$ cat src/rtl/pcileech_rmii_tx.sv
// pcileech_rmii_tx: RMII transmit framer. Serialises one Ethernet frame with
// preamble/SFD, zero padding to the minimum length, CRC-32 FCS and IFG.
module pcileech_rmii_tx #(
  parameter int PARAM_PREAMBLE_BYTES = 7,
  parameter int PARAM_MIN_FRAME      = 60,
  parameter int PARAM_IFG_BYTES      = 12
) (
  input  logic       clk,
  input  logic       rst_n,
  input  logic [7:0] s_data,
  input  logic       s_valid,
  input  logic       s_last,
  output logic       s_ready,
  output logic       eth_tx_en,
  output logic [1:0] eth_tx_data,
  output logic       tx_busy,
  output logic       tx_done,
  output logic       tx_underrun
);

  localparam logic [7:0]  IFG_FULL = 8'(PARAM_IFG_BYTES * 4);
  localparam logic [7:0]  IFG_LOAD = 8'(PARAM_IFG_BYTES * 4 - 1);
  localparam logic [7:0]  PRE_LAST = 8'(PARAM_PREAMBLE_BYTES - 1);
  localparam logic [11:0] MIN_CNT  = 12'(PARAM_MIN_FRAME);
  localparam logic [11:0] MIN_M1   = 12'(PARAM_MIN_FRAME - 1);

  typedef enum logic [2:0] {
    S_IDLE     = 3'd0,
    S_PREAMBLE = 3'd1,
    S_SFD      = 3'd2,
    S_DATA     = 3'd3,
    S_PAD      = 3'd4,
    S_FCS      = 3'd5,
    S_IFG      = 3'd6
  } state_t;

  function automatic logic [31:0] crc_dibit(input logic [31:0] c, input logic [1:0] d);
    logic [31:0] v;
    v = c;
    for (int i = 0; i < 2; i++) begin
      if (v[0] ^ d[i]) v = (v >> 1) ^ 32'hEDB88320;
      else             v = v >> 1;
    end
    return v;
  endfunction

  function automatic logic [11:0] sat_inc(input logic [11:0] v);
    return (v == 12'hFFF) ? v : v + 12'd1;
  endfunction

  state_t      r_state, w_state;
  logic [1:0]  r_dibit, w_dibit;
  logic [7:0]  r_cnt, w_cnt;
  logic [11:0] r_byte_cnt, w_byte_cnt;
  logic [7:0]  r_sh, w_sh;
  logic [7:0]  r_nxt, w_nxt;
  logic        r_nxt_last, w_nxt_last;
  logic        r_pend, w_pend;
  logic [31:0] r_crc, w_crc;
  logic        r_s_ready, w_s_ready;
  logic        r_tx_en, w_tx_en;
  logic [1:0]  r_tx_data, w_tx_data;
  logic        r_tx_busy, w_busy;
  logic        r_tx_done, w_done;
  logic        r_tx_underrun, w_underrun;

  // r_nxt holds one prefetched byte; r_sh is the byte currently on the wire.
  always_comb begin
    w_state    = r_state;
    w_dibit    = r_dibit + 2'd1;
    w_cnt      = r_cnt;
    w_byte_cnt = r_byte_cnt;
    w_sh       = r_sh;
    w_nxt      = r_nxt;
    w_nxt_last = r_nxt_last;
    w_pend     = r_pend;
    w_crc      = r_crc;
    w_underrun = 1'b0;
    case (r_state)
      S_IDLE: begin
        w_dibit = 2'd0;
        if (s_valid && r_s_ready) begin
          w_nxt      = s_data;
          w_nxt_last = s_last;
          w_pend     = 1'b1;
          w_byte_cnt = 12'd1;
          w_crc      = 32'hFFFFFFFF;
          w_cnt      = 8'd0;
          w_state    = S_PREAMBLE;
        end else begin
          w_state = S_IDLE;
        end
      end
      S_PREAMBLE: begin
        if (r_dibit == 2'd3) begin
          if (r_cnt == PRE_LAST) w_state = S_SFD;
          else                   w_cnt = r_cnt + 8'd1;
        end else begin
          w_state = S_PREAMBLE;
        end
      end
      S_SFD, S_DATA: begin
        if (r_state == S_DATA) w_crc = crc_dibit(r_crc, r_tx_data);
        else                   w_crc = r_crc;
        if (r_dibit != 2'd3) begin
          w_state = r_state;
        end else if (r_pend) begin
          w_sh    = r_nxt;
          w_state = S_DATA;
          if (!r_nxt_last) begin
            if (s_valid) begin
              w_nxt      = s_data;
              w_nxt_last = s_last;
              w_byte_cnt = sat_inc(r_byte_cnt);
            end else begin
              w_underrun = 1'b1;
              w_state    = S_IFG;
              w_cnt      = IFG_LOAD;
            end
          end else begin
            w_pend = 1'b0;
          end
        end else if (r_byte_cnt < MIN_CNT) begin
          w_state = S_PAD;
        end else begin
          w_state = S_FCS;
          w_cnt   = 8'd0;
        end
      end
      S_PAD: begin
        w_crc = crc_dibit(r_crc, r_tx_data);
        if (r_dibit == 2'd3) begin
          w_byte_cnt = sat_inc(r_byte_cnt);
          if (r_byte_cnt >= MIN_M1) begin
            w_state = S_FCS;
            w_cnt   = 8'd0;
          end else begin
            w_state = S_PAD;
          end
        end else begin
          w_state = S_PAD;
        end
      end
      S_FCS: begin
        w_crc = r_crc >> 2;
        if (r_cnt == 8'd15) begin
          w_state = S_IFG;
          w_cnt   = IFG_LOAD;
        end else begin
          w_cnt = r_cnt + 8'd1;
        end
      end
      S_IFG: begin
        w_dibit = 2'd0;
        if (r_cnt <= 8'd1) w_state = S_IDLE;
        else               w_cnt = r_cnt - 8'd1;
      end
      default: begin
        w_state = S_IFG;
        w_cnt   = IFG_FULL;
        w_dibit = 2'd0;
      end
    endcase
  end

  // Registered outputs are derived from the next-cycle state.
  always_comb begin
    w_tx_en   = 1'b0;
    w_tx_data = 2'b00;
    case (w_state)
      S_PREAMBLE: begin
        w_tx_en   = 1'b1;
        w_tx_data = 2'b01;
      end
      S_SFD: begin
        w_tx_en   = 1'b1;
        w_tx_data = (w_dibit == 2'd3) ? 2'b11 : 2'b01;
      end
      S_DATA: begin
        w_tx_en = 1'b1;
        case (w_dibit)
          2'd0:    w_tx_data = w_sh[1:0];
          2'd1:    w_tx_data = w_sh[3:2];
          2'd2:    w_tx_data = w_sh[5:4];
          default: w_tx_data = w_sh[7:6];
        endcase
      end
      S_PAD: begin
        w_tx_en   = 1'b1;
        w_tx_data = 2'b00;
      end
      S_FCS: begin
        w_tx_en   = 1'b1;
        w_tx_data = ~w_crc[1:0];
      end
      default: begin
        w_tx_en   = 1'b0;
        w_tx_data = 2'b00;
      end
    endcase
    w_s_ready = (w_state == S_IDLE) ||
                (((w_state == S_SFD) || (w_state == S_DATA)) &&
                 (w_dibit == 2'd3) && w_pend && !w_nxt_last);
    // The gap that follows reset is not part of a frame, so busy holds its value.
    if ((r_state == S_IFG) && (w_state == S_IFG)) w_busy = r_tx_busy;
    else                                          w_busy = (w_state != S_IDLE);
    w_done = (r_state == S_FCS) && (w_state == S_IFG);
  end

  // State and output registers.
  always_ff @(posedge clk or negedge rst_n) begin
    if (!rst_n) begin
      r_state       <= S_IFG;
      r_dibit       <= 2'd0;
      r_cnt         <= IFG_FULL;
      r_byte_cnt    <= 12'd0;
      r_sh          <= 8'd0;
      r_nxt         <= 8'd0;
      r_nxt_last    <= 1'b0;
      r_pend        <= 1'b0;
      r_crc         <= 32'hFFFFFFFF;
      r_s_ready     <= 1'b0;
      r_tx_en       <= 1'b0;
      r_tx_data     <= 2'b00;
      r_tx_busy     <= 1'b0;
      r_tx_done     <= 1'b0;
      r_tx_underrun <= 1'b0;
    end else begin
      r_state       <= w_state;
      r_dibit       <= w_dibit;
      r_cnt         <= w_cnt;
      r_byte_cnt    <= w_byte_cnt;
      r_sh          <= w_sh;
      r_nxt         <= w_nxt;
      r_nxt_last    <= w_nxt_last;
      r_pend        <= w_pend;
      r_crc         <= w_crc;
      r_s_ready     <= w_s_ready;
      r_tx_en       <= w_tx_en;
      r_tx_data     <= w_tx_data;
      r_tx_busy     <= w_busy;
      r_tx_done     <= w_done;
      r_tx_underrun <= w_underrun;
    end
  end

  assign s_ready     = r_s_ready;
  assign eth_tx_en   = r_tx_en;
  assign eth_tx_data = r_tx_data;
  assign tx_busy     = r_tx_busy;
  assign tx_done     = r_tx_done;
  assign tx_underrun = r_tx_underrun;

endmodule

$ cat config.mk
export PLATFORM = ihp-sg13g2
export DESIGN_NAME = pcileech_rmii_tx
export DESIGN_NICKNAME = d
export VERILOG_FILES = /design/src/rtl/pcileech_rmii_tx.sv
export SDC_FILE = /design/constraint.sdc
export NUM_CORES = 1
export LEC_CHECK = 0
export ABC_AREA = 0
export BUFFER_PORTS_ARGS = -buffer_cell sg13g2_buf_2
export CAP_MARGIN = 20
export CORE_MARGIN = 20
export CORE_UTILIZATION = 61
export DETAILED_ROUTE_END_ITERATION = 10
export PLACE_DENSITY = 0.79
export SYNTH_ARGS = -nofsm -noshare
export SYNTH_HDL_FRONTEND = slang
export SYNTH_SLANG_ARGS = --single-unit
export TNS_END_PERCENT = 1
$ cat constraint.sdc
create_clock -name clk -period 2.65 [get_ports clk]
set_input_delay 0 -clock clk [delete_from_list [all_inputs] [get_ports clk]]
set_output_delay 0 -clock clk [all_outputs]
set_load 0.05 [all_outputs]
==> results of run 1 <==
==> flip-flops by register name, summed over array words and instances, names as in the netlist, 2 cells and up <==
register / cells
r_dibit: 2
r_cnt: 8
r_sh: 8
r_state: 3
r_crc: 32
eth_tx_data: 2
r_byte_cnt: 12
r_nxt: 8
==> stage by stage <==
stage | worst slack (ps) | utilization (%) | std cells | area (um^2)
detailed placement | 857.2 | 62.41 | 518 | 8357
floorplan | 1314 | - | 507 | 8529
global placement | 885.1 | 62.41 | 518 | 8357
global route | 675.4 | 67.37 | 561 | 9021
CTS | 825.7 | 67.37 | 561 | 9021
finish | 835.0 | 67.37 | 561 | 9021
==> worst min-delay path: cells and delay by family <==
kind | cells | cell delay [ps]
buffers and inverters | 2 | 410
muxes | 1 | 80
==> final cells by class <==
| cell class | instances | area share (%) |
|---|---|---|
| flip-flops and latches | 82 | 44.53 |
| multi-input cells | 343 | 41.03 |
| repair buffers | 66 | 6.899 |
| clock buffers | 17 | 4.344 |
| inverters | 39 | 2.353 |
| clock inverters | 14 | 0.8447 |
==> cells by family (layout without fill, tap and decap cells) <==
logic type                after synthesis  count (layout)  share of synthesized area, %
and+or+nand+nor                       180             180                         20.02
AOI/OAI and AO/OA                     118             118                         13.99
DFF                                    82              82                         47.10
buffers and inverters                  82             136                         9.510
muxes                                  40              40                         8.531
xor gates and xnor gates                5               5                        0.8510
==> routing by layer <==
| metal | GRT usage [%] | share of wire (%) | vias up |
|---|---|---|---|
| Metal3 | 12.22 | 43 | 103 |
| Metal1 | - | - | 1921 |
| Metal5 | 0 | 0 | - |
| Metal4 | 0.03700 | 4.0 | 0 |
| Metal2 | 20.93 | 53 | 1758 |
==> where the power goes <==
group          switching, W  internal (W)
Clock              0.000337      0.000471
Combinational     0.0000422     0.0000333
Sequential                0       0.00162
Total              0.000380       0.00212
==> worst min path at each step <==
stage	startpoint	to	slack [ps]	depth (start not counted)
2_1_floorplan	rst_n	eth_tx_data[0]$_DFF_PN0_	100	0
3_3_place_gp	s_last	r_nxt_last$_DFF_PN0_	190	3
3_5_place_dp	s_last	r_nxt_last$_DFF_PN0_	180	3
4_1_cts	s_data[1]	r_nxt[1]$_DFFE_PN0P_	180	3
5_1_grt	s_data[1]	r_nxt[1]$_DFFE_PN0P_	190	3
6_report	s_data[0]	r_nxt[0]$_DFFE_PN0P_	220	3
==> repair_timing <==
item / 4_1_cts / 5_1_grt
setup buffers: 0 / 0
endpoints found under the hold margin: 15 / 0
endpoints found under the setup margin: 0 / 0
hold buffers: 12 / 0
==> placed cells by master, fill, tap and decap left out, drive strengths merged, types with 5 or more instances in the layout <==
cell type,n
buf,71
mux2,40
nor3,9
a21oi,26
a221oi,8
nand4,8
nand2,51
nor2b,8
dfrbpq,82
and2,7
a21o,8
or2,8
nand2b,8
nand3,15
nor4,12
nor2,29
inv,53
o21ai,55
dlygate4sd3,12
and3,8
xnor2,5
nand3b,7
a22oi,21
==> impl_metrics.csv, run 1 <==
group,metric,value,unit
status,status,"finished with violations",
status,violations,"fanout limit",
worst_setup_path,r2r_start,"r_state[2]$_DFF_PN1_",
synth,synth_top_cells_by_count,"dfrbpq_1, o21ai_1, nand2_1, inv_1, mux2_1",
pwr,power_density,277.3,nW/um^2
worst_setup_path,r2r_cells,9,
sta,setup_viol,0,
place,dpl.hpwl,10.05,mm
drt,vias_per_cell,6.742,
worst_setup_path,endpoint,"r_cnt[0]$_DFFE_PN0P_",
sta,fmax,0.5510,GHz
worst_setup_path,path_depth,9,
drt,drtPass1Iterations,4,
place,port_buffers,18,
synth,ys.flop_type,"dfrbpq_1",
worst_setup_path,crit_type,"flip-flop to flip-flop",
finish,nFillCells,621,
drt,routedWlPerCell,25.28,um
worst_setup_path,cp.arrival,2030,ps
finish,area.sequential,4017,um^2
sta,slew_violations,0,
sta,hold_viol,0,
synth,ys_top_cells_by_area,"dfrbpq_1, mux2_1, o21ai_1",
synth,synthCells,507,
drt,wl_metal2,7.544,mm
synth,synth-seq-cells,82,
floorplan,die_h,158.3,um
drt,drtAntennaViolNets,0,
floorplan,fp.dieArea,25040,um^2
grt,grt_pass1_wl,23.34,mm
worst_setup_path,critPathMostFrequentCell,"buf_1",
floorplan,die_w,158.3,um
floorplan,io_pins,19,
clock_tree,cts_made_buffers,17,
pwr,p_leak,331.6,nW
sta,clock_skew,8.549,ps
drt,initialDrtViolationCount,219,
grt,grt_use_total,8.049,%
grt,grt_max_degree,17,
sta,finalCriticalPeriod,1815,ps
floorplan,start_util,63.70,%
clock_tree,cts_max_path_buffers,2,
sta,finalSetupTns,0,ps
worst_setup_path,critical_path_buf_inv_count,3,
drt,drc,0,
floorplan,core_area,13390,um^2
drt,wl_metal4,573,um
worst_setup_path,path_max_fanout,8,
grt,antenna_found_initial,0,
worst_hold_path,hold_class,"primary input to flip-flop",
worst_setup_path,cp-startpoint,"r_state[2]$_DFF_PN1_",
worst_setup_path,crit_chain,"buf_1 > buf_1 > nor3_2 > nand2_1 > a21oi_1 > a221oi_1 > buf_1 > and2_1 > mux2_1",
synth,yosysWarningCount,1,
clock_tree,clock_latency,330,ps
clock_tree,tritoncts,"done",
synth,synth.most_common_cell,"dfrbpq_1",
synth,yosysSeqAreaShare,47.10,%
clock_tree,post_cts_resized,0,
synth,syn-num-nets,519,
worst_setup_path,reg2reg_to,"r_cnt[0]$_DFFE_PN0P_",
sta,period_share,68.49,%
synth,yosys.area.top_type,"dfrbpq_1",
synth,synth_area,8529,um^2
sta,holdWs,223.0,ps
clock_tree,cts_sinks,82,
worst_setup_path,reg2reg_slack,830,ps
finish,nets,561,
clock_tree,h-tree-depth,4,
run,drv_cap,0,
pwr,ir_drop,5.813,mV
worst_setup_path,critPathRequiredTime,2860,ps
drt,metal3WireLength,6.063,mm
floorplan,row_count,30,
synth,ys_types,40,
finish,antenna_cells,0,
worst_setup_path,crit_path_start_kind,"flip-flop",
worst_setup_path,worst_path_max_delay_cell,"a221oi_1",
sta,drv_fanout,1,
clock_tree,clockRootBuffer,"buf_4",
sta,rsz0062_at_grt,"false",
worst_setup_path,end_kind,"flip-flop",
floorplan,nWellTaps,0,
finish,multi_input_area,3701,um^2
sta,relSlewSlack,75.62,%
grt,grt_pass1_vias,3824,
worst_setup_path,max_stage_delay,290,ps
synth,synth_area_per_cell,16.82,um^2
finish,final_layout_size_suffix_gt1_share,9.804,%
place,gp_congestion,0.4741,
synth,yosysTopAreaCellShare,47.10,%
grt,grt_overflow,0,
finish,syn2layout_area_growth,5.765,%
drt,dr_total_vias,3782,
sta,tightest_slew,611.4,ps
clock_tree,cts.clk_slew.worst_paths,30,ps
pwr,p_total,0.002501,W
drt,drt-total-wl,14.18,mm
worst_setup_path,crit_family,"buffers and inverters",
No activity file was read; power rests on OpenSTA's default activity.
==> run 2, diff against run 1 <==
- CORE_UTILIZATION: 61 -> 56
- PLACE_DENSITY: 0.79 -> 0.77
- clock period: 2.65 -> 1.6 ns (I/O delays scaled with it)
==> impl_metrics.csv, run 2 (synthesis gave the netlist of run 1 again) <==
group,metric,value,unit
pwr,p_leak,383.2,nW
worst_setup_path,crit_path_start_kind,"flip-flop",
finish,nFillCells,707,
run,drv_cap,0,
floorplan,fp.dieArea,26700,um^2
place,dp.cells,535,
finish,final_common_cell,"dfrbpq_1",
grt,grt_pass1_wl,24.26,mm
grt,grt_overflow,0,
drt,drtAntennaViolNets,0,
finish,final_cell_mix,"dfrbpq_1, o21ai_1, inv_1",
sta,finalWorstSetupSlack,51.90,ps
grt,grt_use_total,7.823,%
finish,syn2layout_area_growth,7.722,%
clock_tree,clockRootBuffer,"buf_4",
pwr,pwr-share-comb,3.1,%
grt,grt_max_degree,17,
status,violations,"fanout limit",
sta,finalSetupTns,0,ps
clock_tree,cts.clk_slew.worst_paths,40,ps
finish,reg_top3,"r_crc x32, r_byte_cnt x12",
sta,clock_skew,15.89,ps
clock_tree,cts_max_path_buffers,2,
sta,drv_fanout,1,
place,port_buffers,18,
floorplan,start_util,59.24,%
finish,antenna_cells,0,
finish,final_layout_size_suffix_gt1_share,10.82,%
drt,dr_total_vias,4010,
worst_hold_path,hold_class,"primary input to flip-flop",
sta,relSlewSlack,86.27,%
pwr,power_density,451.6,nW/um^2
sta,period_share,96.76,%
grt,antenna_found_initial,0,
worst_setup_path,end_kind,"flip-flop",
drt,routedWlPerCell,25.94,um
finish,top_register,"r_crc",
place,dpl.hpwl,10.93,mm
sta,hold_viol,0,
place,gp_congestion,0.5008,
sta,setup_viol,0,
grt,grt_pass1_vias,3855,
finish,post-route-cell-area,9188,um^2
floorplan,nWellTaps,0,
drt,drc,0,
clock_tree,tritoncts,"done",
sta,slew_violations,0,
pwr,pwr-share-clk,32.3,%
worst_setup_path,cp.arrival,1760,ps
drt,initialDrtViolationCount,255,
sta,finalCriticalPeriod,1548,ps
pwr,ir_drop,5.923,mV
place,place_area,8486,um^2
floorplan,die_w,163.4,um
clock_tree,cts_sinks,82,
pwr,power_switching,0.0006340,W
finish,nets,582,
finish,instances_no_fill,582,
worst_setup_path,crit_type,"flip-flop to flip-flop",
clock_tree,clock_latency,340,ps
clock_tree,h-tree-depth,4,
clock_tree,cts_made_buffers,17,
sta,tightest_slew,344.3,ps
worst_setup_path,path_max_fanout,8,
pwr,power.share.sequential,64.6,%
pwr,intPower,0.003515,W
drt,drt-total-wl,15.10,mm
worst_setup_path,critPathRequiredTime,1810,ps
floorplan,die_h,163.4,um
drt,drtPass1Iterations,4,
pwr,swShare,15.28,%
floorplan,row_count,31,
pwr,p_total,0.004149,W
floorplan,core_area,14400,um^2
finish,largest_reg_flops,32,
drt,vias_per_cell,6.890,
status,status,"finished with violations",
floorplan,io_pins,19,
place,dp_worst_setup_slack,120.0,ps
sta,fmax,0.6460,GHz
-- run 2: cell types whose count changed in the layout (fill, tap and decap cells not counted) --
cell	change
buf_1	+13
buf_2	+8
-- run 2: power by group through the flow --
stage	Combinational (W)	Clock [W]	Sequential, W
floorplan	0.0000546	0	0.00271
global placement	0.000106	0	0.00270
detailed placement	0.000110	0	0.00270
CTS	0.000129	0.00137	0.00268
global route	0.000143	0.00146	0.00268
finish	0.000130	0.00134	0.00268
-- run 2: what timing repair did --
action	in CTS	in global routing
endpoints found under the setup margin	0	10
hold buffers	12	0
setup buffers	0	4
hold endpoints to repair	15	0
resized for setup	0	5
-- run 2: area by class of cell --
cell class	instances	area, um^2	share of cell area (%)
Clock inverter	14	76.20	0.8294
Inverter	39	212.3	2.310
Clock buffer	17	391.9	4.265
Timing Repair Buffer	87	789.3	8.590
Multi-Input combinational cell	343	3701	40.28
Sequential cell	82	4017	43.72
-- run 2: through the flow --
| stage | util, % | hold slack, ps |
|---|---|---|
| 2_1_floorplan | - | 97.01 |
| 3_3_place_gp | 58.93 | 193.4 |
| 3_5_place_dp | 58.93 | 195.2 |
| 4_1_cts | 63.55 | 209.5 |
| 5_1_grt | 63.81 | 179.5 |
| 6_report | 63.81 | 219.8 |
-- run 2: path summary, 6_finish.rpt --
kind / start / end / slack [ps] / cells after the start
hold reg to reg: r_crc[19]$_DFFE_PN1P_ / r_crc[19]$_DFFE_PN1P_ / 290 / 2
hold / removal: s_data[3] / r_nxt[3]$_DFFE_PN0P_ / 220 / 3
max in group asynchronous: rst_n / r_byte_cnt[7]$_DFFE_PN0P_ / 790 / 4
setup / recovery: r_state[2]$_DFF_PN1_ / r_nxt_last$_DFF_PN0_ / 50 / 7
setup reg to reg: r_state[2]$_DFF_PN1_ / r_nxt_last$_DFF_PN0_ / 50 / 7
min in group asynchronous: rst_n / eth_tx_data[0]$_DFF_PN0_ / 270 / 2
-- run 2: routing by layer --
| layer | global-route usage [%] | routed length [um] | vias up | part of all wire, % |
|---|---|---|---|---|
| Metal1 | - | - | 1966 | - |
| Metal2 | 20.81 | 7952 | 1891 | 53 |
| Metal3 | 11.56 | 6364 | 149 | 42 |
| Metal5 | 0 | 36 | - | 0.24 |
| Metal4 | 0.01717 | 741 | 4 | 4.9 |
-- run 2: worst max-delay path, stage by stage (launching register included) --
cell           delay (ps)
dfrbpq_1              260
nand3b_1              230
nor2_1                140
buf_1                 160
a21oi_1                90
nand2b_1              120
dlygate4sd3_1         400
nand2_1                30
==> run 3, diff against run 2 <==
- clock period: 1.6 -> 1.3 ns (I/O delays scaled with it)
==> impl_metrics.csv, run 3 (synthesis gave the netlist of run 1 again) <==
group,metric,value,unit
finish,final_layout_size_suffix_gt1_share,15.49,%
sta,relSlewSlack,91.39,%
drt,vias_per_cell,6.582,
worst_setup_path,reg2reg_to,"eth_tx_data[1]$_DFF_PN0_",
status,violations,"fanout limit, setup timing",
floorplan,io_pins,19,
worst_setup_path,cp.arrival,1590,ps
pwr,pwr-share-clk,32.4,%
drt,drtAntennaViolNets,0,
worst_setup_path,reg2reg_slack,-80,ps
finish,antenna_cells,0,
floorplan,fp.dieArea,26700,um^2
pwr,intPower,0.004344,W
drt,wl_metal4,599,um
finish,largest_reg_flops,32,
pwr,pwr-share-comb,3.6,%
pwr,power_density,525.2,nW/um^2
clock_tree,cts_sinks,82,
grt,grt_pass1_wl,25.26,mm
floorplan,core_area,14400,um^2
clock_tree,clockRootBuffer,"buf_4",
worst_setup_path,cp-startpoint,"r_cnt[1]$_DFFE_PN0P_",
place,dp_worst_setup_slack,-64.10,ps
finish,final_util,68.07,%
worst_setup_path,worst_path_max_delay_cell,"or4_1",
floorplan,die_h,163.4,um
worst_setup_path,r2r_start,"r_cnt[1]$_DFFE_PN0P_",
drt,drt-total-wl,15.65,mm
worst_setup_path,crit_path_start_kind,"flip-flop",
clock_tree,cts_made_buffers,17,
floorplan,nWellTaps,0,
finish,final_common_cell,"buf_1",
pwr,ir_drop,8.973,mV
worst_hold_path,holdPathStages,3,
worst_setup_path,path_max_fanout,7,
sta,setup_viol,9,
worst_setup_path,critPathRequiredTime,1510,ps
drt,dr_total_vias,4206,
sta,drv_fanout,1,
grt,grt_overflow,0,
pwr,power_switching,0.0008029,W
sta,finalWorstSetupSlack,-78.60,ps
clock_tree,h-tree-depth,4,
drt,routedWlPerCell,24.49,um
sta,slew_violations,0,
drt,initialDrtViolationCount,333,
finish,post-route-cell-area,9801,um^2
drt,drc,0,
grt,grt_pass1_vias,4064,
finish,reg_top3,"r_crc x32, r_byte_cnt x12",
grt,grt_use_total,8.157,%
worst_setup_path,crit_type,"flip-flop to flip-flop",
worst_setup_path,crit_chain,"nand4_1 > or4_1 > buf_1 > a22oi_1 > nand4_1 > buf_4 > mux2_1 > a21o_1",
run,drv_cap,0,
place,gp_congestion,0.4995,
sta,finalSetupTns,-228.3,ps
clock_tree,clock_latency,330,ps
drt,wl_metal2,8.390,mm
sta,tightest_slew,215.9,ps
pwr,p_total,0.005148,W
place,port_buffers,18,
sta,hold_viol,0,
sta,finalCriticalPeriod,1379,ps
worst_setup_path,end_kind,"flip-flop",
sta,clock_skew,6.446,ps
pwr,swShare,15.60,%
place,dpl.hpwl,11.21,mm
finish,top_register,"r_crc",
worst_setup_path,max_stage_delay,210,ps
sta,fmax,0.7254,GHz
worst_setup_path,critPathMostFrequentCell,"nand4_1",
grt,grt_max_degree,17,
floorplan,die_w,163.4,um
finish,nets,639,
place,place_area,8947,um^2
drt,metal3WireLength,6.663,mm
finish,syn2layout_area_growth,14.91,%
floorplan,row_count,31,
sta,period_share,106.0,%
finish,nFillCells,651,
pwr,power.share.sequential,64.1,%
finish,final_cell_mix,"buf_1, dfrbpq_1, o21ai_1",
status,status,"finished with violations",
clock_tree,tritoncts,"done",
drt,drtPass1Iterations,5,
clock_tree,cts.clk_slew.worst_paths,40,ps
grt,antenna_found_initial,0,
floorplan,start_util,59.24,%
worst_hold_path,hold_class,"primary input to flip-flop",
worst_setup_path,endpoint,"eth_tx_data[1]$_DFF_PN0_",
sta,rsz0062_at_grt,"true",
clock_tree,cts_max_path_buffers,2,
pwr,p_leak,358.4,nW
worst_setup_path,r2r_cells,8,
[run 3: cell count changes in the layout (fill, tap and decap cells not counted), sizes merged]
cell,delta
buf,+58
dlygate4sd3,-1
[run 3: worst min-delay path by stage]
| stage | endpoint | startpoint |
|---|---|---|
| 5_1_grt | r_nxt[3]$_DFFE_PN0P_ | s_data[3] |
| 4_1_cts | r_nxt[1]$_DFFE_PN0P_ | s_data[1] |
| 2_1_floorplan | eth_tx_data[0]$_DFF_PN0_ | rst_n |
| 3_3_place_gp | r_nxt[2]$_DFFE_PN0P_ | s_data[2] |
| 6_report | r_nxt[0]$_DFFE_PN0P_ | s_data[0] |
| 3_5_place_dp | r_nxt[0]$_DFFE_PN0P_ | s_data[0] |
[run 3: per-layer routing]
metal / track usage (%) / vias up / share of wire, %
Metal1: - / 2085 / -
Metal2: 21.37 / 1999 / 54
Metal3: 12.31 / 122 / 43
Metal4: 0 / 0 / 3.8
Metal5: 0 / - / 0
[run 3: stage by stage]
step	hold slack, ps	cells
after global routing	201.9	639
after detailed placement	193.6	588
after floorplan	97.01	507
after CTS	209.3	635
after global placement	193.0	588
final	221.8	639
[run 3: what timing repair did]
item                                    4_1_cts  5_1_grt
endpoints found under the setup margin       12       51
pin swaps                                    16       17
resized for setup                            13       20
hold buffers                                 11        0
endpoints found under the hold margin        15        0
cloned                                        0        0
setup buffers                                 5        4
[run 3: layout make-up]
type                       instances  area, um^2  area share, %
inverter                          39       217.7          2.221
timing repair buffer             144        1332          13.59
clock inverter                    14       76.20         0.7775
sequential                        82        4026          41.08
clock buffer                      17       391.9          3.999
multi-input combinational        343        3758          38.34
[run 3: power by group through the flow]
stage	Combinational (W)	Clock (W)	Sequential [W]
floorplan	0.0000674	0	0.00333
global placement	0.000146	0	0.00333
detailed placement	0.000151	0	0.00333
CTS	0.000174	0.00168	0.00330
global route	0.000200	0.00179	0.00330
finish	0.000183	0.00167	0.00330
[run 3: worst max-delay path: cells and delay by family (launching register included)]
kind                   cells  cell delay (ps)
and+or+nand+nor            3              530
buffers and inverters      2              210
DFF                        1              190
muxes                      1              130
AOI/OAI and AO/OA          2              200
